This run uses the IHP SG13G2 PDK with a modified .lib file. The gates' delay, capacitance and power values were changed, so the results differ from those of the original IHP SG13G2. The other PDK files (.lef, .gds, wire RC) are unchanged.

--- config.mk ---
export PLATFORM = ihp-sg13g2
export DESIGN_NAME = pipe_stage_reg
export DESIGN_NICKNAME = d
export VERILOG_FILES = /design/src/rtl/pipe_stage_reg.sv
export SDC_FILE = /design/constraint.sdc
export NUM_CORES = 1
export LEC_CHECK = 0
export BUFFER_PORTS_ARGS = -buffer_cell sg13g2_buf_2
export CORE_ASPECT_RATIO = 1.4
export CORE_UTILIZATION = 45
export CTS_CLUSTER_DIAMETER = 80
export DETAILED_ROUTE_END_ITERATION = 10
export GPL_TIMING_DRIVEN = 0
export HOLD_SLACK_MARGIN = 0.12
export LIB_FILES = /design/modified/sg13g2_stdcell_typ_1p20V_25C.lib
export PLACE_DENSITY = 0.77
export SLEW_MARGIN = 40
export SYNTH_ARGS = -nofsm -noshare
export SYNTH_HDL_FRONTEND = slang
export SYNTH_SLANG_ARGS = --single-unit
--- constraint.sdc ---
create_clock -name clk -period 0.8 [get_ports clk]
set_input_delay 0.08 -clock clk [delete_from_list [all_inputs] [get_ports clk]]
set_output_delay 0.08 -clock clk [all_outputs]
set_load 0.03 [all_outputs]
--- src/rtl/pipe_stage_reg.sv ---
// Pipeline boundary register: carries an opaque payload plus a valid bit
// from one stage to the next, obeying the shared stall vector, a flush,
// and a bubble/hold choice on a partial stall. A saturating counter
// reports how many consecutive edges this boundary failed to load.
//
// Handshake: in_valid qualifies in_data and is sampled only on a loading
// edge (stall[STAGE]==0 and no flush); out_valid qualifies out_data, and
// out_data is NOP_VALUE whenever out_valid is 0 after a load, flush or
// bubble. There is no ready signal; back-pressure is the stall vector.
module pipe_stage_reg #(
    parameter int                  DATA_W          = 32,
    parameter int                  STAGE           = 3,
    parameter int                  STALL_W         = 6,
    parameter bit                  BUBBLE_ON_STALL = 1'b1,
    parameter logic [DATA_W-1:0]   NOP_VALUE       = '0,
    parameter int                  CNT_W           = 8
) (
    input  logic               clk,
    input  logic               rst,
    input  logic [STALL_W-1:0] stall,
    input  logic               flush,
    input  logic               in_valid,
    input  logic [DATA_W-1:0]  in_data,
    output logic               out_valid,
    output logic [DATA_W-1:0]  out_data,
    output logic               stalled,
    output logic [CNT_W-1:0]   stall_cnt
);

    // Reject configurations where the downstream stall bit would not exist.
    generate
        if (STAGE > STALL_W - 2 || STAGE < 0 || DATA_W < 1) begin : g_bad_param
            $fatal(1, "pipe_stage_reg: illegal STAGE/STALL_W/DATA_W combination");
        end
    endgenerate

    localparam logic [CNT_W-1:0] CNT_MAX = '1;

    logic              r_valid;
    logic [DATA_W-1:0] r_data;
    logic              r_stalled;
    logic [CNT_W-1:0]  r_cnt;

    logic              w_up;
    logic              w_dn;
    logic              w_nxt_valid;
    logic [DATA_W-1:0] w_nxt_data;
    logic              w_nxt_stalled;
    logic [CNT_W-1:0]  w_nxt_cnt;
    logic              w_unused_stall;

    assign w_up = stall[STAGE];
    assign w_dn = stall[STAGE+1];

    // Only two bits of the shared vector matter to this boundary.
    assign w_unused_stall = ^stall;

    // Next-state selection: flush, then upstream stall, else load.
    // A set downstream bit with a clear upstream bit falls through to the
    // load branch so a malformed vector can never wedge the pipeline.
    always_comb begin
        w_nxt_valid   = r_valid;
        w_nxt_data    = r_data;
        w_nxt_stalled = r_stalled;
        w_nxt_cnt     = r_cnt;
        if (flush) begin
            w_nxt_valid   = 1'b0;
            w_nxt_data    = NOP_VALUE;
            w_nxt_stalled = 1'b0;
            w_nxt_cnt     = '0;
        end else if (w_up) begin
            w_nxt_stalled = 1'b1;
            if (r_cnt != CNT_MAX) begin
                w_nxt_cnt = r_cnt + 1'b1;
            end
            if (!w_dn && BUBBLE_ON_STALL) begin
                w_nxt_valid = 1'b0;
                w_nxt_data  = NOP_VALUE;
            end
        end else begin
            w_nxt_valid   = in_valid;
            w_nxt_data    = in_valid ? in_data : NOP_VALUE;
            w_nxt_stalled = 1'b0;
            w_nxt_cnt     = '0;
        end
    end

    // State register; reset dominates every other condition.
    always_ff @(posedge clk) begin
        if (rst) begin
            r_valid   <= 1'b0;
            r_data    <= NOP_VALUE;
            r_stalled <= 1'b0;
            r_cnt     <= '0;
        end else begin
            r_valid   <= w_nxt_valid;
            r_data    <= w_nxt_data;
            r_stalled <= w_nxt_stalled;
            r_cnt     <= w_nxt_cnt;
        end
    end

    // Flag a stall vector where downstream stops but upstream keeps going.
    always_ff @(posedge clk) begin
        a_stall_vector_order: assert (rst || flush || !(w_dn && !w_up))
            else $warning("pipe_stage_reg: downstream stall without upstream stall");
    end

    assign out_valid = r_valid;
    assign out_data  = r_data;
    assign stalled   = r_stalled;
    assign stall_cnt = r_cnt;

endmodule
--- ihp-sg13g2_excerpts/config.mk ---
# Excerpt of ihp-sg13g2/config.mk
# The design's config.mk overrides what is set with ?=.
export DONT_USE_CELLS += \
sg13g2_lgcp_1 \
sg13g2_sighold \
sg13g2_slgcp_1 \
sg13g2_dfrbp_2
export CORE_MARGIN ?= 17.5
export PLACE_DENSITY ?= 0.65
export MIN_ROUTING_LAYER    ?= Metal2
export MAX_ROUTING_LAYER    ?= Metal5
--- ihp-sg13g2_excerpts/tech.lef ---
# Excerpt of ihp-sg13g2/lef/sg13g2_tech.lef
LAYER Metal2
  TYPE ROUTING ;
  DIRECTION VERTICAL ;
  PITCH 0.48 ;
  WIDTH 0.20 ;
END Metal2
LAYER Metal3
  TYPE ROUTING ;
  DIRECTION HORIZONTAL ;
  PITCH 0.42 ;
  WIDTH 0.20 ;
END Metal3
LAYER Metal4
  TYPE ROUTING ;
  DIRECTION VERTICAL ;
  PITCH 0.48 ;
  WIDTH 0.20 ;
END Metal4
LAYER Metal5
  TYPE ROUTING ;
  DIRECTION HORIZONTAL ;
  PITCH 0.42 ;
  WIDTH 0.20 ;
END Metal5
# Excerpt of ihp-sg13g2/lef/sg13g2_stdcell.lef
SITE CoreSite
  CLASS CORE ;
  SIZE 0.48 BY 3.78 ;
END CoreSite
--- ihp-sg13g2_excerpts/setRC.tcl ---
# Excerpt of ihp-sg13g2/setRC.tcl
# kohm/um and pF/um, for estimates until the routed wires are extracted.
set_layer_rc -layer Metal2 -resistance 2.53519E-03 -capacitance 1.69121E-04
set_layer_rc -layer Metal3 -resistance 1.54329E-03 -capacitance 1.82832E-04
set_layer_rc -layer Metal4 -resistance 6.31424E-04 -capacitance 1.66454E-04
set_layer_rc -layer Metal5 -resistance 6.84051E-04 -capacitance 8.57431E-05
set_wire_rc -signal -resistance 2.07259E-03 -capacitance 1.73072E-04
set_wire_rc -clock -resistance 2.48603E-03 -capacitance 1.44812E-04
--- ihp-sg13g2_excerpts/modified/cells.lib ---
/* modified .lib: these are not the original PDK's values */
/* Excerpt of the modified library that the flow read. It holds, for a selection of cell families,
   the type with the most instances after synthesis of the first run. Some cells of the worst setup
   path after layout of the first run are included. Delay tables are given for some arcs of that
   path, cut to the rows and columns near its slews and loads. Of an arc's conditions, only those
   that set its delay on the path are kept. The other tables are samples, cut to their first index
   points. Everything else is left out. */
/* /design/modified/sg13g2_stdcell_typ_1p20V_25C.lib (modified) */
library (sg13g2_stdcell_typ_1p20V_25C) {
  delay_model : table_lookup;
  capacitive_load_unit (1,pf);
  leakage_power_unit : "1pW";
  time_unit : "1ns";
  voltage_unit : "1V";
  nom_voltage : 1.2;
  power_lut_template (POWER_7x7ds1) {
    variable_1 : input_transition_time;
    variable_2 : total_output_net_capacitance;
  }
  lu_table_template (TIMING_DELAY_7x7ds1) {
    variable_1 : input_net_transition;
    variable_2 : total_output_net_capacitance;
  }
  power_lut_template (passive_POWER_7x1ds1) {
    variable_1 : input_transition_time;
  }
  cell (sg13g2_a221oi_1) {
    area : 14.5152;
    pin (Y) {
      direction : "output";
      function : "!((A1*A2)+(B1*B2)+C1)";
      max_capacitance : 0.3;
      timing () {
        related_pin : "C1";
        timing_sense : negative_unate;
        timing_type : combinational;
        when : "(!A1 * !A2 * B1 * !B2)";
        cell_rise (TIMING_DELAY_7x7ds1) {
          index_1 ("0.0966, 0.174");
          index_2 ("0.001, 0.0234, 0.039");
          values ( \
            "0.058894, 0.171719, 0.247163", \
            "0.0721327, 0.192883, 0.268251" \
          );
        }
      }
    }
    pin (A1) {
      direction : "input";
      capacitance : 0.00287755;
    }
    pin (A2) {
      direction : "input";
      capacitance : 0.0029124;
    }
    pin (B1) {
      direction : "input";
      capacitance : 0.00283679;
    }
    pin (B2) {
      direction : "input";
      capacitance : 0.00292997;
    }
    pin (C1) {
      direction : "input";
      capacitance : 0.00277022;
    }
  }
  cell (sg13g2_a22oi_1) {
    area : 10.8486;
    cell_leakage_power : 66.6552;
    pin (Y) {
      direction : "output";
      function : "!((A1*A2)+(B1*B2))";
      max_capacitance : 0.3;
      internal_power () {
        related_pin : "B2";
        rise_power (POWER_7x7ds1) {
          index_1 ("0.0186, 0.0966, 0.174");
          index_2 ("0.001, 0.0234, 0.039");
          values ( \
            "0.00211273, 0.00231223, 0.0023026", \
            "0.00189653, 0.00212761, 0.00217694", \
            "0.00193931, 0.00211177, 0.0021048" \
          );
        }
      }
    }
    pin (A1) {
      direction : "input";
      capacitance : 0.0030105;
    }
    pin (A2) {
      direction : "input";
      capacitance : 0.00300282;
    }
    pin (B1) {
      direction : "input";
      capacitance : 0.00294673;
    }
    pin (B2) {
      direction : "input";
      capacitance : 0.00292493;
    }
  }
  cell (sg13g2_and4_1) {
    area : 14.5152;
    cell_leakage_power : 136.718;
    pin (X) {
      direction : "output";
      function : "(A*B*C*D)";
      max_capacitance : 0.3;
      timing () {
        related_pin : "A";
        timing_sense : positive_unate;
        timing_type : combinational;
        cell_rise (TIMING_DELAY_7x7ds1) {
          index_1 ("0.0186, 0.0966");
          index_2 ("0.001, 0.0234");
          values ( \
            "0.0728211, 0.125856", \
            "0.0920704, 0.145544" \
          );
        }
      }
    }
    pin (A) {
      direction : "input";
      capacitance : 0.00248826;
    }
    pin (B) {
      direction : "input";
      capacitance : 0.00262058;
    }
    pin (C) {
      direction : "input";
      capacitance : 0.00261575;
    }
    pin (D) {
      direction : "input";
      capacitance : 0.00262411;
    }
  }
  cell (sg13g2_buf_1) {
    area : 7.2576;
    cell_leakage_power : 62.8807;
    pin (X) {
      direction : "output";
      function : "A";
      max_capacitance : 0.3;
      timing () {
        related_pin : "A";
        timing_sense : positive_unate;
        timing_type : combinational;
        cell_fall (TIMING_DELAY_7x7ds1) {
          index_1 ("0.0186, 0.0966");
          index_2 ("0.0648, 0.108, 0.18");
          values ( \
            "0.122102, 0.180649, 0.278064", \
            "0.14306, 0.201614, 0.299886" \
          );
        }
      }
    }
    pin (A) {
      direction : "input";
      capacitance : 0.00291977;
    }
  }
  cell (sg13g2_buf_2) {
    area : 9.072;
    pin (X) {
      direction : "output";
      function : "A";
      max_capacitance : 0.6;
      timing () {
        related_pin : "A";
        timing_sense : positive_unate;
        timing_type : combinational;
        cell_fall (TIMING_DELAY_7x7ds1) {
          index_1 ("0.0186, 0.0966, 0.174");
          index_2 ("0.001, 0.0468");
          values ( \
            "0.0372391, 0.0747665", \
            "0.0593705, 0.0976909", \
            "0.073921, 0.113403" \
          );
        }
      }
    }
    pin (A) {
      direction : "input";
      capacitance : 0.00337885;
    }
  }
  cell (sg13g2_buf_4) {
    area : 14.5152;
    pin (X) {
      direction : "output";
      function : "A";
      max_capacitance : 1.2;
      timing () {
        related_pin : "A";
        timing_sense : positive_unate;
        timing_type : combinational;
        cell_fall (TIMING_DELAY_7x7ds1) {
          index_1 ("0.0186, 0.0966");
          index_2 ("0.001, 0.0936, 0.156");
          values ( \
            "0.0380912, 0.0772541, 0.098856", \
            "0.0609055, 0.100684, 0.122381" \
          );
        }
      }
    }
    pin (A) {
      direction : "input";
      capacitance : 0.00477577;
    }
  }
  cell (sg13g2_dfrbpq_1) {
    area : 48.9888;
    cell_leakage_power : 454.359;
    pin (Q) {
      direction : "output";
      function : "IQ";
      max_capacitance : 0.3;
      timing () {
        related_pin : "CLK";
        timing_sense : non_unate;
        timing_type : rising_edge;
        cell_rise (TIMING_DELAY_7x7ds1) {
          index_1 ("0.0186, 0.0966, 0.174");
          index_2 ("0.001, 0.0234, 0.039");
          values ( \
            "0.117234, 0.166167, 0.198654", \
            "0.145412, 0.194776, 0.227351", \
            "0.164664, 0.213938, 0.246503" \
          );
        }
      }
    }
    pin (CLK) {
      direction : "input";
      capacitance : 0.00373907;
      internal_power () {
        rise_power (passive_POWER_7x1ds1) {
          index_1 ("0.0186, 0.0966, 0.174");
          values ( \
            "0.0079537, 0.00767556, 0.00769457" \
          );
        }
      }
    }
    pin (D) {
      direction : "input";
      capacitance : 0.00191649;
    }
    pin (RESET_B) {
      direction : "input";
      capacitance : 0.00686699;
    }
    ff (IQ,IQN) {
      clear : "RESET_B'";
      clocked_on : "CLK";
      next_state : "D";
    }
  }
  cell (sg13g2_dlygate4sd3_1) {
    area : 16.3296;
    pin (X) {
      direction : "output";
      function : "A";
      max_capacitance : 0.3;
      timing () {
        related_pin : "A";
        timing_sense : positive_unate;
        timing_type : combinational;
        cell_fall (TIMING_DELAY_7x7ds1) {
          index_1 ("0.0186, 0.0966");
          index_2 ("0.001, 0.0234");
          values ( \
            "0.218947, 0.266602", \
            "0.245266, 0.292906" \
          );
        }
      }
    }
    pin (A) {
      direction : "input";
      capacitance : 0.00193726;
    }
  }
  cell (sg13g2_inv_1) {
    area : 5.4432;
    cell_leakage_power : 29.6115;
    pin (Y) {
      direction : "output";
      function : "!(A)";
      max_capacitance : 0.3;
      timing () {
        related_pin : "A";
        timing_sense : negative_unate;
        timing_type : combinational;
        cell_rise (TIMING_DELAY_7x7ds1) {
          index_1 ("0.0186, 0.0966");
          index_2 ("0.001, 0.0234, 0.039");
          values ( \
            "0.0172743, 0.0713134, 0.107635", \
            "0.0334601, 0.106998, 0.144767" \
          );
        }
      }
    }
    pin (A) {
      direction : "input";
      capacitance : 0.00369901;
    }
  }
  cell (sg13g2_nand3_1) {
    area : 9.072;
    cell_leakage_power : 42.7206;
    pin (Y) {
      direction : "output";
      function : "!(A*B*C)";
      max_capacitance : 0.3;
      timing () {
        related_pin : "A";
        timing_sense : negative_unate;
        timing_type : combinational;
        cell_rise (TIMING_DELAY_7x7ds1) {
          index_1 ("0.0186, 0.0966");
          index_2 ("0.001, 0.0234");
          values ( \
            "0.019214, 0.0670404", \
            "0.0369707, 0.099276" \
          );
        }
      }
    }
    pin (A) {
      direction : "input";
      capacitance : 0.00394528;
    }
    pin (B) {
      direction : "input";
      capacitance : 0.004123;
    }
    pin (C) {
      direction : "input";
      capacitance : 0.00408146;
    }
  }
  cell (sg13g2_nor2_1) {
    area : 7.2576;
    cell_leakage_power : 75.4604;
    pin (Y) {
      direction : "output";
      function : "!(A+B)";
      max_capacitance : 0.3;
      timing () {
        related_pin : "A";
        timing_sense : negative_unate;
        timing_type : combinational;
        cell_rise (TIMING_DELAY_7x7ds1) {
          index_1 ("0.0186, 0.0966, 0.174");
          index_2 ("0.001, 0.0234");
          values ( \
            "0.0260077, 0.107209", \
            "0.0406786, 0.126505", \
            "0.0486502, 0.143342" \
          );
        }
      }
      internal_power () {
        related_pin : "B";
        rise_power (POWER_7x7ds1) {
          index_1 ("0.0186, 0.0966");
          index_2 ("0.001, 0.0234, 0.039");
          values ( \
            "0.00163174, 0.00193694, 0.00193878", \
            "0.00157081, 0.00175191, 0.00177786" \
          );
        }
      }
    }
    pin (A) {
      direction : "input";
      capacitance : 0.00434817;
    }
    pin (B) {
      direction : "input";
      capacitance : 0.00417426;
    }
  }
  cell (sg13g2_or2_1) {
    area : 9.072;
    cell_leakage_power : 104.554;
    pin (X) {
      direction : "output";
      function : "(A+B)";
      max_capacitance : 0.3;
      timing () {
        related_pin : "B";
        timing_sense : positive_unate;
        timing_type : combinational;
        cell_fall (TIMING_DELAY_7x7ds1) {
          index_1 ("0.0186, 0.0966, 0.174");
          index_2 ("0.001, 0.0234, 0.039");
          values ( \
            "0.0516098, 0.090477, 0.111991", \
            "0.0707862, 0.110173, 0.131881", \
            "0.084387, 0.124682, 0.146531" \
          );
        }
      }
    }
    pin (A) {
      direction : "input";
      capacitance : 0.00345625;
    }
    pin (B) {
      direction : "input";
      capacitance : 0.00321597;
    }
  }
  cell (sg13g2_tiehi) {
    area : 7.2576;
    cell_leakage_power : 54.0015;
    pin (L_HI) {
      direction : "output";
      function : "1";
    }
  }
}
# results with the modified .lib
Cells and area after synthesis of the first run, for the excerpt's cell types
Instances and area: dfrbpq_1 (number 42, total area 2057.5 µm²); nor2_1 (number 35, total area 254.0 µm²); a22oi_1 (number 32, total area 347.2 µm²); buf_1 (number 6, total area 43.5 µm²); and4_1 (number 4, total area 58.1 µm²); buf_2 (number 4, total area 36.3 µm²); nand3_1 (number 4, total area 36.3 µm²); inv_1 (number 4, total area 21.8 µm²); buf_4 (number 2, total area 29.0 µm²); or2_1 (number 2, total area 18.1 µm²); a221oi_1 (number 1, total area 14.5 µm²); tiehi (number 1, total area 7.3 µm²); other types (9) (number 22, total area 255.8 µm²); total (number 159, total area 3179.4 µm²).

Slew, load and delay along the final worst setup path of the first run
Extracted parasitics: loads include the wires, and delays are computed at the effective capacitance, not at the whole load.

Path kind: input to register. Arrival at the input port: 0.0800 ns.

Arcs: dlygate4sd3_1 (timing arc A -> X, edge in and out fall -> fall, input wire delay 0.0000 ns, slew at the input 0.0001 ns, load 0.0039 pF, cell delay 0.2188 ns, output arrival 0.2988 ns); buf_2 (timing arc A -> X, edge in and out fall -> fall, input wire delay 0.0000 ns, slew at the input 0.0240 ns, load 0.0049 pF, cell delay 0.0419 ns, output arrival 0.3407 ns); or2_1 (timing arc B -> X, edge in and out fall -> fall, input wire delay 0.0000 ns, slew at the input 0.0129 ns, load 0.0087 pF, cell delay 0.0635 ns, output arrival 0.4042 ns); buf_4 (timing arc A -> X, edge in and out fall -> fall, input wire delay 0.0001 ns, slew at the input 0.0257 ns, load 0.0320 pF, cell delay 0.0531 ns, output arrival 0.4574 ns); or2_1 (timing arc B -> X, edge in and out fall -> fall, input wire delay 0.0002 ns, slew at the input 0.0231 ns, load 0.0056 pF, cell delay 0.0607 ns, output arrival 0.5183 ns); buf_4 (timing arc A -> X, edge in and out fall -> fall, input wire delay 0.0000 ns, slew at the input 0.0206 ns, load 0.0090 pF, cell delay 0.0420 ns, output arrival 0.5604 ns); buf_1 (timing arc A -> X, edge in and out fall -> fall, input wire delay 0.0001 ns, slew at the input 0.0134 ns, load 0.0676 pF, cell delay 0.1239 ns, output arrival 0.6843 ns); a221oi_1 (timing arc C1 -> Y, edge in and out fall -> rise, input wire delay 0.0003 ns, slew at the input 0.1298 ns, load 0.0029 pF, cell delay 0.0743 ns, output arrival 0.7589 ns).

Data arrival time: 0.7589 ns. Required time: 0.8452 ns. Setup slack: 0.0863 ns.

# results with the modified .lib
==> results by stage, run 1 <==
Die:
- The floorplan die area is 14300 um2.
- The floorplan step set the die height to 134 um.
- The number of tap cells added at floorplan is 0.
- Once the floorplan was initialized, standard cells occupied 47.7% of the core.
- The number of top-level pins is 84.
- In this run the core area contains 25 standard-cell rows.
- The floorplan step defined a core boundary enclosing 6670 um2.
- The die is 106 um wide.

Placed design:
- The global placer's final weighted congestion is 0.498.
- Input and output buffers added on the ports amount to 79.
- Once detailed placement completed, the half-perimeter wirelength came to 5520 um.

Synthesis:
- The post-synthesis share of cell area spent on and, or, nand and nor gates is 16.8%.
- The post-synthesis xor/xnor area fraction is 0%.
- For this run, the number of Yosys warnings is 1.
- Averaged over all synthesized cells, the footprint is 20.0 um2.
- Of the post-synthesis cell area, the part taken by muxes is 0%.
- Synthesis inferred 42 register bits.
- The post-synthesis compound-gate area fraction is 13.4%.
- The number of instances in the synthesized netlist is 159.
- In this run the cell area of the synthesized design comes to 3180 um2.
- By area, the combinational part of the netlist is dominated by simple AND/OR/NAND/NOR gates.
- The count of different cell masters after synthesis is 21.
- The sequential area share after synthesis is 64.7%.

Layout:
- The growth of design area from synthesis to finish is 57.5%.
- The fraction of layout instances using a drive strength above 1 is 29.7%.
- The net count reported at finish is 378.
- Leaving out fill and tap cells, the most frequent cells in the layout are buf_2, dfrbpq_1, tiehi.
- The number of inserted diodes is 0.
- The commonest non-fill, non-tap cell in the layout is buf_2.

Hold path:
- The worst hold path terminates at out_data[17]$_SDFFE_PP0P_.
- The cell depth of the worst min-delay path is 4.
- In this run the worst hold path is classified as primary input to flip-flop.
- The hold path startpoint is stall[3].

Timing:
- Static timing analysis puts the maximum clock frequency at 1400 MHz.
- Of the available clock period, the critical path in the final layout requires 89.2%.
- The number of max-fanout violations in the final report is 0.
- Hold timing on the final database bottoms out at a slack of 0.127 ns.
- The final count of pins violating max slew was 0.
- The final-report hold violation count is 0.
- The final setup skew is 0.00220 ns.
- Measured against its own limit, the worst slew margin works out to 93.3%.
- The pin slew with the least headroom to its limit is 0.169 ns.
- For the final routed database, the setup TNS stands at 0 ns.
- The clock period minus worst slack is 0.714 ns.
- Setup violations remaining at the end of the flow were counted as 0.
- Setup repair after global routing left no endpoint under its margin.

Drt:
- The average wire per standard cell is 23.3 um.
- The detailed router finished its first iteration with 131 violations.
- The detailed-route via count is 1719.
- The number of design rule violations left after detail routing is 0.
- The via-per-instance ratio is 5.06.
- In this run the remaining antenna-violating nets after routing total 0.
- The number of iterations in the first detailed-routing pass is 4.
- The final routed wirelength across all metal layers is 7910 um.

CTS:
- The clock-pin slew reported for the worst setup and hold paths after clock tree synthesis is 0.03 ns.
- In this run the post-CTS setup repair buffer count came out at 0.
- The total CTS buffers is 9.
- Counting along the longest clock path gives a buffer depth of 2.
- The clock net in this run drives a total of 42 sinks.
- The number of levels the H-tree was split into is 3.
- For the worst-skew pair, the clock arrives at the later sink with an insertion delay of 0.14 ns.
- TritonCTS built the clock tree.
- The number of gates given a new drive strength after cts is 0.
- The root buffer cell is buf_4.

Critical path:
- For the worst flop-to-flop path, the logic depth is 4.
- The data arrival time at the worst-slack endpoint is 0.76 ns.
- The highest net fanout along the worst path is 8.
- The startpoint type of the worst setup path is a primary input.
- The critical path's top delay family is buffers and inverters.
- In this run the register-to-register setup slack is 0.19 ns.
- On the critical path, the stage with the largest delay is an instance of dlygate4sd3_1.
- Walking the worst path, the cells encountered are dlygate4sd3_1, buf_2, or2_1, buf_4, or2_1, buf_4, buf_1, a221oi_1.
- The launch instance of the worst register-to-register path is stall_cnt[1]$_SDFFE_PP0P_.
- The worst register-to-register path ends at stall_cnt[6]$_SDFFE_PP0P_.
- The critical setup path kind is primary input to flip-flop.
- The total buffers and inverters traversed by the critical path is 5.
- The biggest cell delay along the critical path is 0.22 ns.
- The data required time at the worst endpoint is 0.85 ns.
- The endpoint class of the critical path is a flip-flop.

Global route:
- The number of antenna violations at the first check in global routing was 0.
- The global routing usage summed across all routing layers is 8.03%.
- The aggregate global routing overflow is 0.
- The via count of the first global-routing pass is 1775.
- The largest net degree at the start of global routing is 9.
- The wire length of the first global-routing pass is 12200 um.

Pwr:
- For this design the static power due to leakage is 117 nW.
- For this design the ratio of total power to cell area is 702 nW/um2.
- The worst supply voltage drop on vdd is 7350 uV.

Flow run:
- The reported max-cap violation count is 0.

Status:
- The flow ran to the end, and the final reports show no timing, DRC or antenna violations.
-- power by group --
group          internal, mW  switching [mW]
sequential             2.08          0.0130
clock                 0.455           0.587
combinational         0.196           0.190
-- tightest hold or removal path, delay by kind of cell --
| kind | cells | cell delay (ns) |
|---|---|---|
| buffers and inverters | 1 | 0.05 |
| AOI/OAI and AO/OA | 1 | 0.05 |
| and+or+nand+nor | 2 | 0.06 |
-- worst max path at each step --
stage | startpoint | end | slack (ns) | depth (start not counted)
2_1_floorplan | stall_cnt[1]$_SDFFE_PP0P_ | stall_cnt[6]$_SDFFE_PP0P_ | 0.17 | 4
3_3_place_gp | stall_cnt[1]$_SDFFE_PP0P_ | stall_cnt[6]$_SDFFE_PP0P_ | 0.21 | 4
3_5_place_dp | rst | stall_cnt[6]$_SDFFE_PP0P_ | 0.17 | 7
4_1_cts | stall_cnt[1]$_SDFFE_PP0P_ | stall_cnt[6]$_SDFFE_PP0P_ | 0.20 | 4
5_1_grt | flush | stall_cnt[6]$_SDFFE_PP0P_ | 0.05 | 8
6_report | flush | stall_cnt[6]$_SDFFE_PP0P_ | 0.09 | 8
-- per-stage QoR --
step / power (mW) / instances / instance area [um2] / utilization, % / worst slack (ns)
finish: 3.52 / 340 / 5010 / 75.1 / 0.0863
global route: 3.65 / 340 / 5010 / 75.1 / 0.0462
CTS: 3.52 / 339 / 4990 / 74.9 / 0.196
detailed placement: 2.38 / 290 / 4270 / 64.1 / 0.172
global placement: 2.36 / 279 / 4190 / 62.9 / 0.209
floorplan: 2.25 / 200 / 3480 / - / 0.168
-- cell families after synthesis --
logic type	after synthesis
simple gates	59
flops	42
compound gates	40
buf+inv	17
other cells	1
-- synth_stat cells --
library cell	count	area (um2)
dfrbpq_1	42	2060
nor2_1	35	254
a22oi_1	32	347
a21oi_1	7	63.5
buf_1	6	43.5
nor3_2	5	81.6
and4_1	4	58.1
buf_2	4	36.3
inv_1	4	21.8
nand3_1	4	36.3
and2_1	2	18.1
buf_4	2	29.0
nand2_1	2	14.5
nor2b_1	2	18.1
or2_1	2	18.1
a221oi_1	1	14.5
and3_1	1	12.7
buf_8	1	23.6
nand4_1	1	10.9
nor2b_2	1	12.7
tiehi	1	7.26
-- layout make-up --
type | instances | area, um2
sequential | 42 | 2060
fill | 276 | 1660
timing repair buffer | 125 | 1370
multi-input combinational | 99 | 962
tie | 42 | 305
buffer | 13 | 132
clock buffer | 9 | 131
clock inverter | 6 | 32.7
inverter | 4 | 21.8
-- repair_timing --
| item | 4_1_cts | 5_1_grt |
|---|---|---|
| hold buffers | 34 | 1 |
| endpoints found under the hold margin | 32 | 1 |
| setup endpoints to repair | 0 | 0 |
-- registers in the layout, indices dropped and copies added, names as in the netlist --
signal,cells
out_valid,1
stall_cnt,8
stalled,1
out_data,32
-- layer usage --
metal / up-vias / routed length (um) / track usage [%]
Metal3: 23 / 2990 / 10.4
Metal4: 0 / 92 / 0
Metal1: 913 / - / -
Metal2: 783 / 4830 / 23.2
Metal5: - / 0 / 0
(Power assumes the default switching activity.)
==> run 2: changes to the inputs <==
Settings changed: BUFFER_PORTS_ARGS -buffer_cell sg13g2_buf_2 to -buffer_cell sg13g2_buf_1, GPL_TIMING_DRIVEN 0 to 1.
# results with the modified .lib
==> run 2 against run 1 <==
Compared with the run above:
- sequential share of layout area is 2.0 points higher
- critical endpoint unchanged
- global-route usage fell by 0.18 points
- final cell count fell by 3.5%
- clock skew decreased by 0.00088 ns
- highest routed layer unchanged
- utilization is 3.5 points lower
- total power decreased by 1.1%
- die area is the same
- non-clock buffer count decreased by 12
- fmax grew 14%
- via count fell by 1.2%
- routed wire length down 1.0%
- worst hold slack gained 0.012 ns
==> results by stage, run 2 (synthesis gave the netlist of run 1 again) <==
Status:
- The flow ran to the end, and the final reports show no timing, DRC or antenna violations.

Critical path:
- The data required time at the worst endpoint is 0.84 ns (about the same).
- The critical setup path kind is flip-flop to flip-flop.
- The data arrival time at the worst-slack endpoint was 0.67 ns (-0.09 ns).
- The highest net fanout along the worst path is 8 (unchanged).
- The startpoint type of the worst setup path is a flip-flop.
- The endpoint class of the critical path is a flip-flop.

Pwr:
- The worst supply voltage drop on vdd is 3650 uV (-50%).
- The switching power is 0.779 mW (-1.3%).
- The combinational group share of total power is 10.2% (-0.8 points).
- The leakage power summed over all cells is 123 nW (+5.1%).
- The internal power summed over all cells is 2.70 mW (-0.98%).
- The switching power as a share of total power is 22.4% (-0.063 points).
- The portion of total power attributed to the clock network is 29.7% (about the same).
- The power per cell area is 729 nW/um2 (+3.8%).
- The register share of total power was 60.1% (+0.7 points).

Layout:
- The count of filler cells inserted in the layout is 309 (+12%).
- The flip-flop count of the largest register after layout is 32 (unchanged).
- The multi-input logic area was 962 um2 (unchanged).
- The net count reported at finish is 366 (-3.2%).
- The count of placed standard cells in the final layout, fillers left out is 328 (-3.5%).
- In the layout the commonest cells are buf_1, dfrbpq_1, tiehi.
- The area of all sequential standard cells is 2060 um2 (unchanged).
- The number of inserted diodes is 0 (unchanged).
- The commonest non-fill, non-tap cell in the layout is buf_1.
- The growth of design area from synthesis to finish is 50.2%.
- The fraction of layout instances using a drive strength above 1 is 6.10% (-24 points).

CTS:
- The sink count of the clock tree is 42 (unchanged).
- The root buffer cell is buf_4.
- The clock-pin slew reported for the worst setup and hold paths after clock tree synthesis came to 0.03 ns (about the same).
- The worst-case clock buffer depth is 2 (unchanged).
- The CTS tree is built.
- The worst-skew pair later-pin latency is 0.14 ns (about the same).
- The total CTS buffers is 9 (unchanged).
- The number of levels the H-tree was split into is 3 (unchanged).

Timing:
- The upper clock frequency limit is 1600 MHz (+14%).
- The clock period minus worst slack is 0.626 ns (-0.0875 ns).
- The pin slew with the least headroom to its limit is 0.134 ns (-0.0348 ns).
- The part of the cycle the worst path needs came to 78.3% (-11 points).
- The final count of pins violating max slew is 0 (unchanged).
- The number of setup violations in the final report is 0 (unchanged).
- The final setup skew is 0.00132 ns (-0.000884 ns).
- The worst slew slack as a fraction of its limit came to 94.6% (+1.4 points).
- Setup repair after global routing left no endpoint under its margin.
- The sum of negative setup slack is 0 ns (unchanged).
- The number of max-fanout violations in the final report is 0 (unchanged).
- The final-report hold violation count was 0 (unchanged).

Placed design:
- The number of buffer cells added on primary ports came to 79 (unchanged).
- The total placed cells including tap cells is 281 (-3.1%).
- The global placer's final weighted congestion came to 0.494 (-0.80%).
- The post-detailed-placement half-perimeter wirelength is 5550 um (+0.58%).

Drt:
- The number of violations reported at the end of detailed-routing iteration 0 is 74 (-44%).
- The average wire per standard cell is 23.9 um (+2.6%).
- The sum of Metal4 wire segment lengths after detailed routing is 137 um (+49%).
- The remaining antenna violation count after routing is 0 (unchanged).
- The number of design rule violations left after detail routing is 0 (unchanged).
- The via-per-instance ratio is 5.18 (+2.4%).
- The total length of routed Metal3 wires is 2820 um (-5.8%).
- The number of iterations in the first detailed-routing pass was 4 (unchanged).
- The final routed wirelength across all metal layers came to 7830 um (-1.0%).
- The detailed-route via count was 1698 (-1.2%).
- The routed length on Metal2 was 4880 um (+0.97%).

Global route:
- The number of antenna violations at the first check in global routing came to 0 (unchanged).
- The largest net degree at the start of global routing is 9 (unchanged).
- The global routing usage summed across all routing layers is 7.86% (-0.18 points).
- The via count of the first global-routing pass is 1726 (-2.8%).
- The aggregate global routing overflow is 0 (unchanged).
- The wire length of the first global-routing pass is 11900 um (-2.0%).

Die:
- The initial standard-cell utilization of the core came to 47.7% (unchanged).
- The total core area is 6670 um2 (unchanged).
- The number of placement rows is 25 (unchanged).
- The floorplan die area came to 14300 um2 (unchanged).
- The number of tap cells added at floorplan was 0 (unchanged).
- The number of top-level pins was 84 (unchanged).
- The die height was 134 um (unchanged).
- The width of the chip is 106 um (unchanged).

Flow run:
- The reported max-cap violation count is 0 (unchanged).

Hold path:
- The worst hold path belongs to the class primary input to flip-flop.
==> run 2: through the flow <==
stage          setup slack [ns]  hold slack [ns]  instance area [um2]  power (mW)  util, %
3_5_place_dp              0.159            0.198                 4090        2.35     61.4
2_1_floorplan             0.168            0.160                 3480        2.25        -
5_1_grt                   0.102            0.144                 4780        3.63     71.6
6_report                  0.174            0.139                 4780        3.48     71.6
4_1_cts                   0.170            0.136                 4780        3.50     71.6
3_3_place_gp              0.190            0.196                 4080        2.35     61.3
==> run 2: power by group through the flow <==
stage / logic (mW) / registers (mW) / clock network (mW)
floorplan: 0.110 / 2.14 / 0
global placement: 0.239 / 2.11 / 0
detailed placement: 0.243 / 2.11 / 0
CTS: 0.346 / 2.09 / 1.07
global route: 0.385 / 2.09 / 1.15
finish: 0.356 / 2.09 / 1.03
==> run 2: final cells by class <==
| type | count | share of cell area, % |
|---|---|---|
| repair buffers | 126 | 26.5 |
| clock buffers | 9 | 2.73 |
| flip-flops and latches | 42 | 43.1 |
| inverters | 4 | 0.456 |
| multi-input cells | 99 | 20.1 |
| tie cells | 42 | 6.38 |
| clock inverters | 6 | 0.684 |
==> run 2: repair_timing <==
item | in CTS | in global routing
hold buffers | 32 | 0
setup buffers | 0 | 0
gates resized for setup | 0 | 0
endpoints found under the hold margin | 32 | 0
==> run 2: worst paths after layout <==
path / start / end / slack, ns / cells after the start
hold / removal: flush / out_data[20]$_SDFFE_PP0P_ / 0.14 / 3
setup reg to reg: stall_cnt[1]$_SDFFE_PP0P_ / stall_cnt[6]$_SDFFE_PP0P_ / 0.17 / 3
setup / recovery: stall_cnt[1]$_SDFFE_PP0P_ / stall_cnt[6]$_SDFFE_PP0P_ / 0.17 / 3
hold reg to reg: out_valid$_SDFFE_PP0P_ / out_valid$_SDFFE_PP0P_ / 0.22 / 2
==> run 2: per-layer routing <==
metal	global-route usage, %	share of wire [%]	up-vias
Metal1	-	-	892
Metal4	0	1.7	0
Metal2	23.0	62	768
Metal5	0	0	-
Metal3	9.96	36	38
==> run 2: critical path, cell delays in order (launching register included) <==
cell	delay, ns
dfrbpq_1	0.19
and4_1	0.18
nand3_1	0.08
a221oi_1	0.08
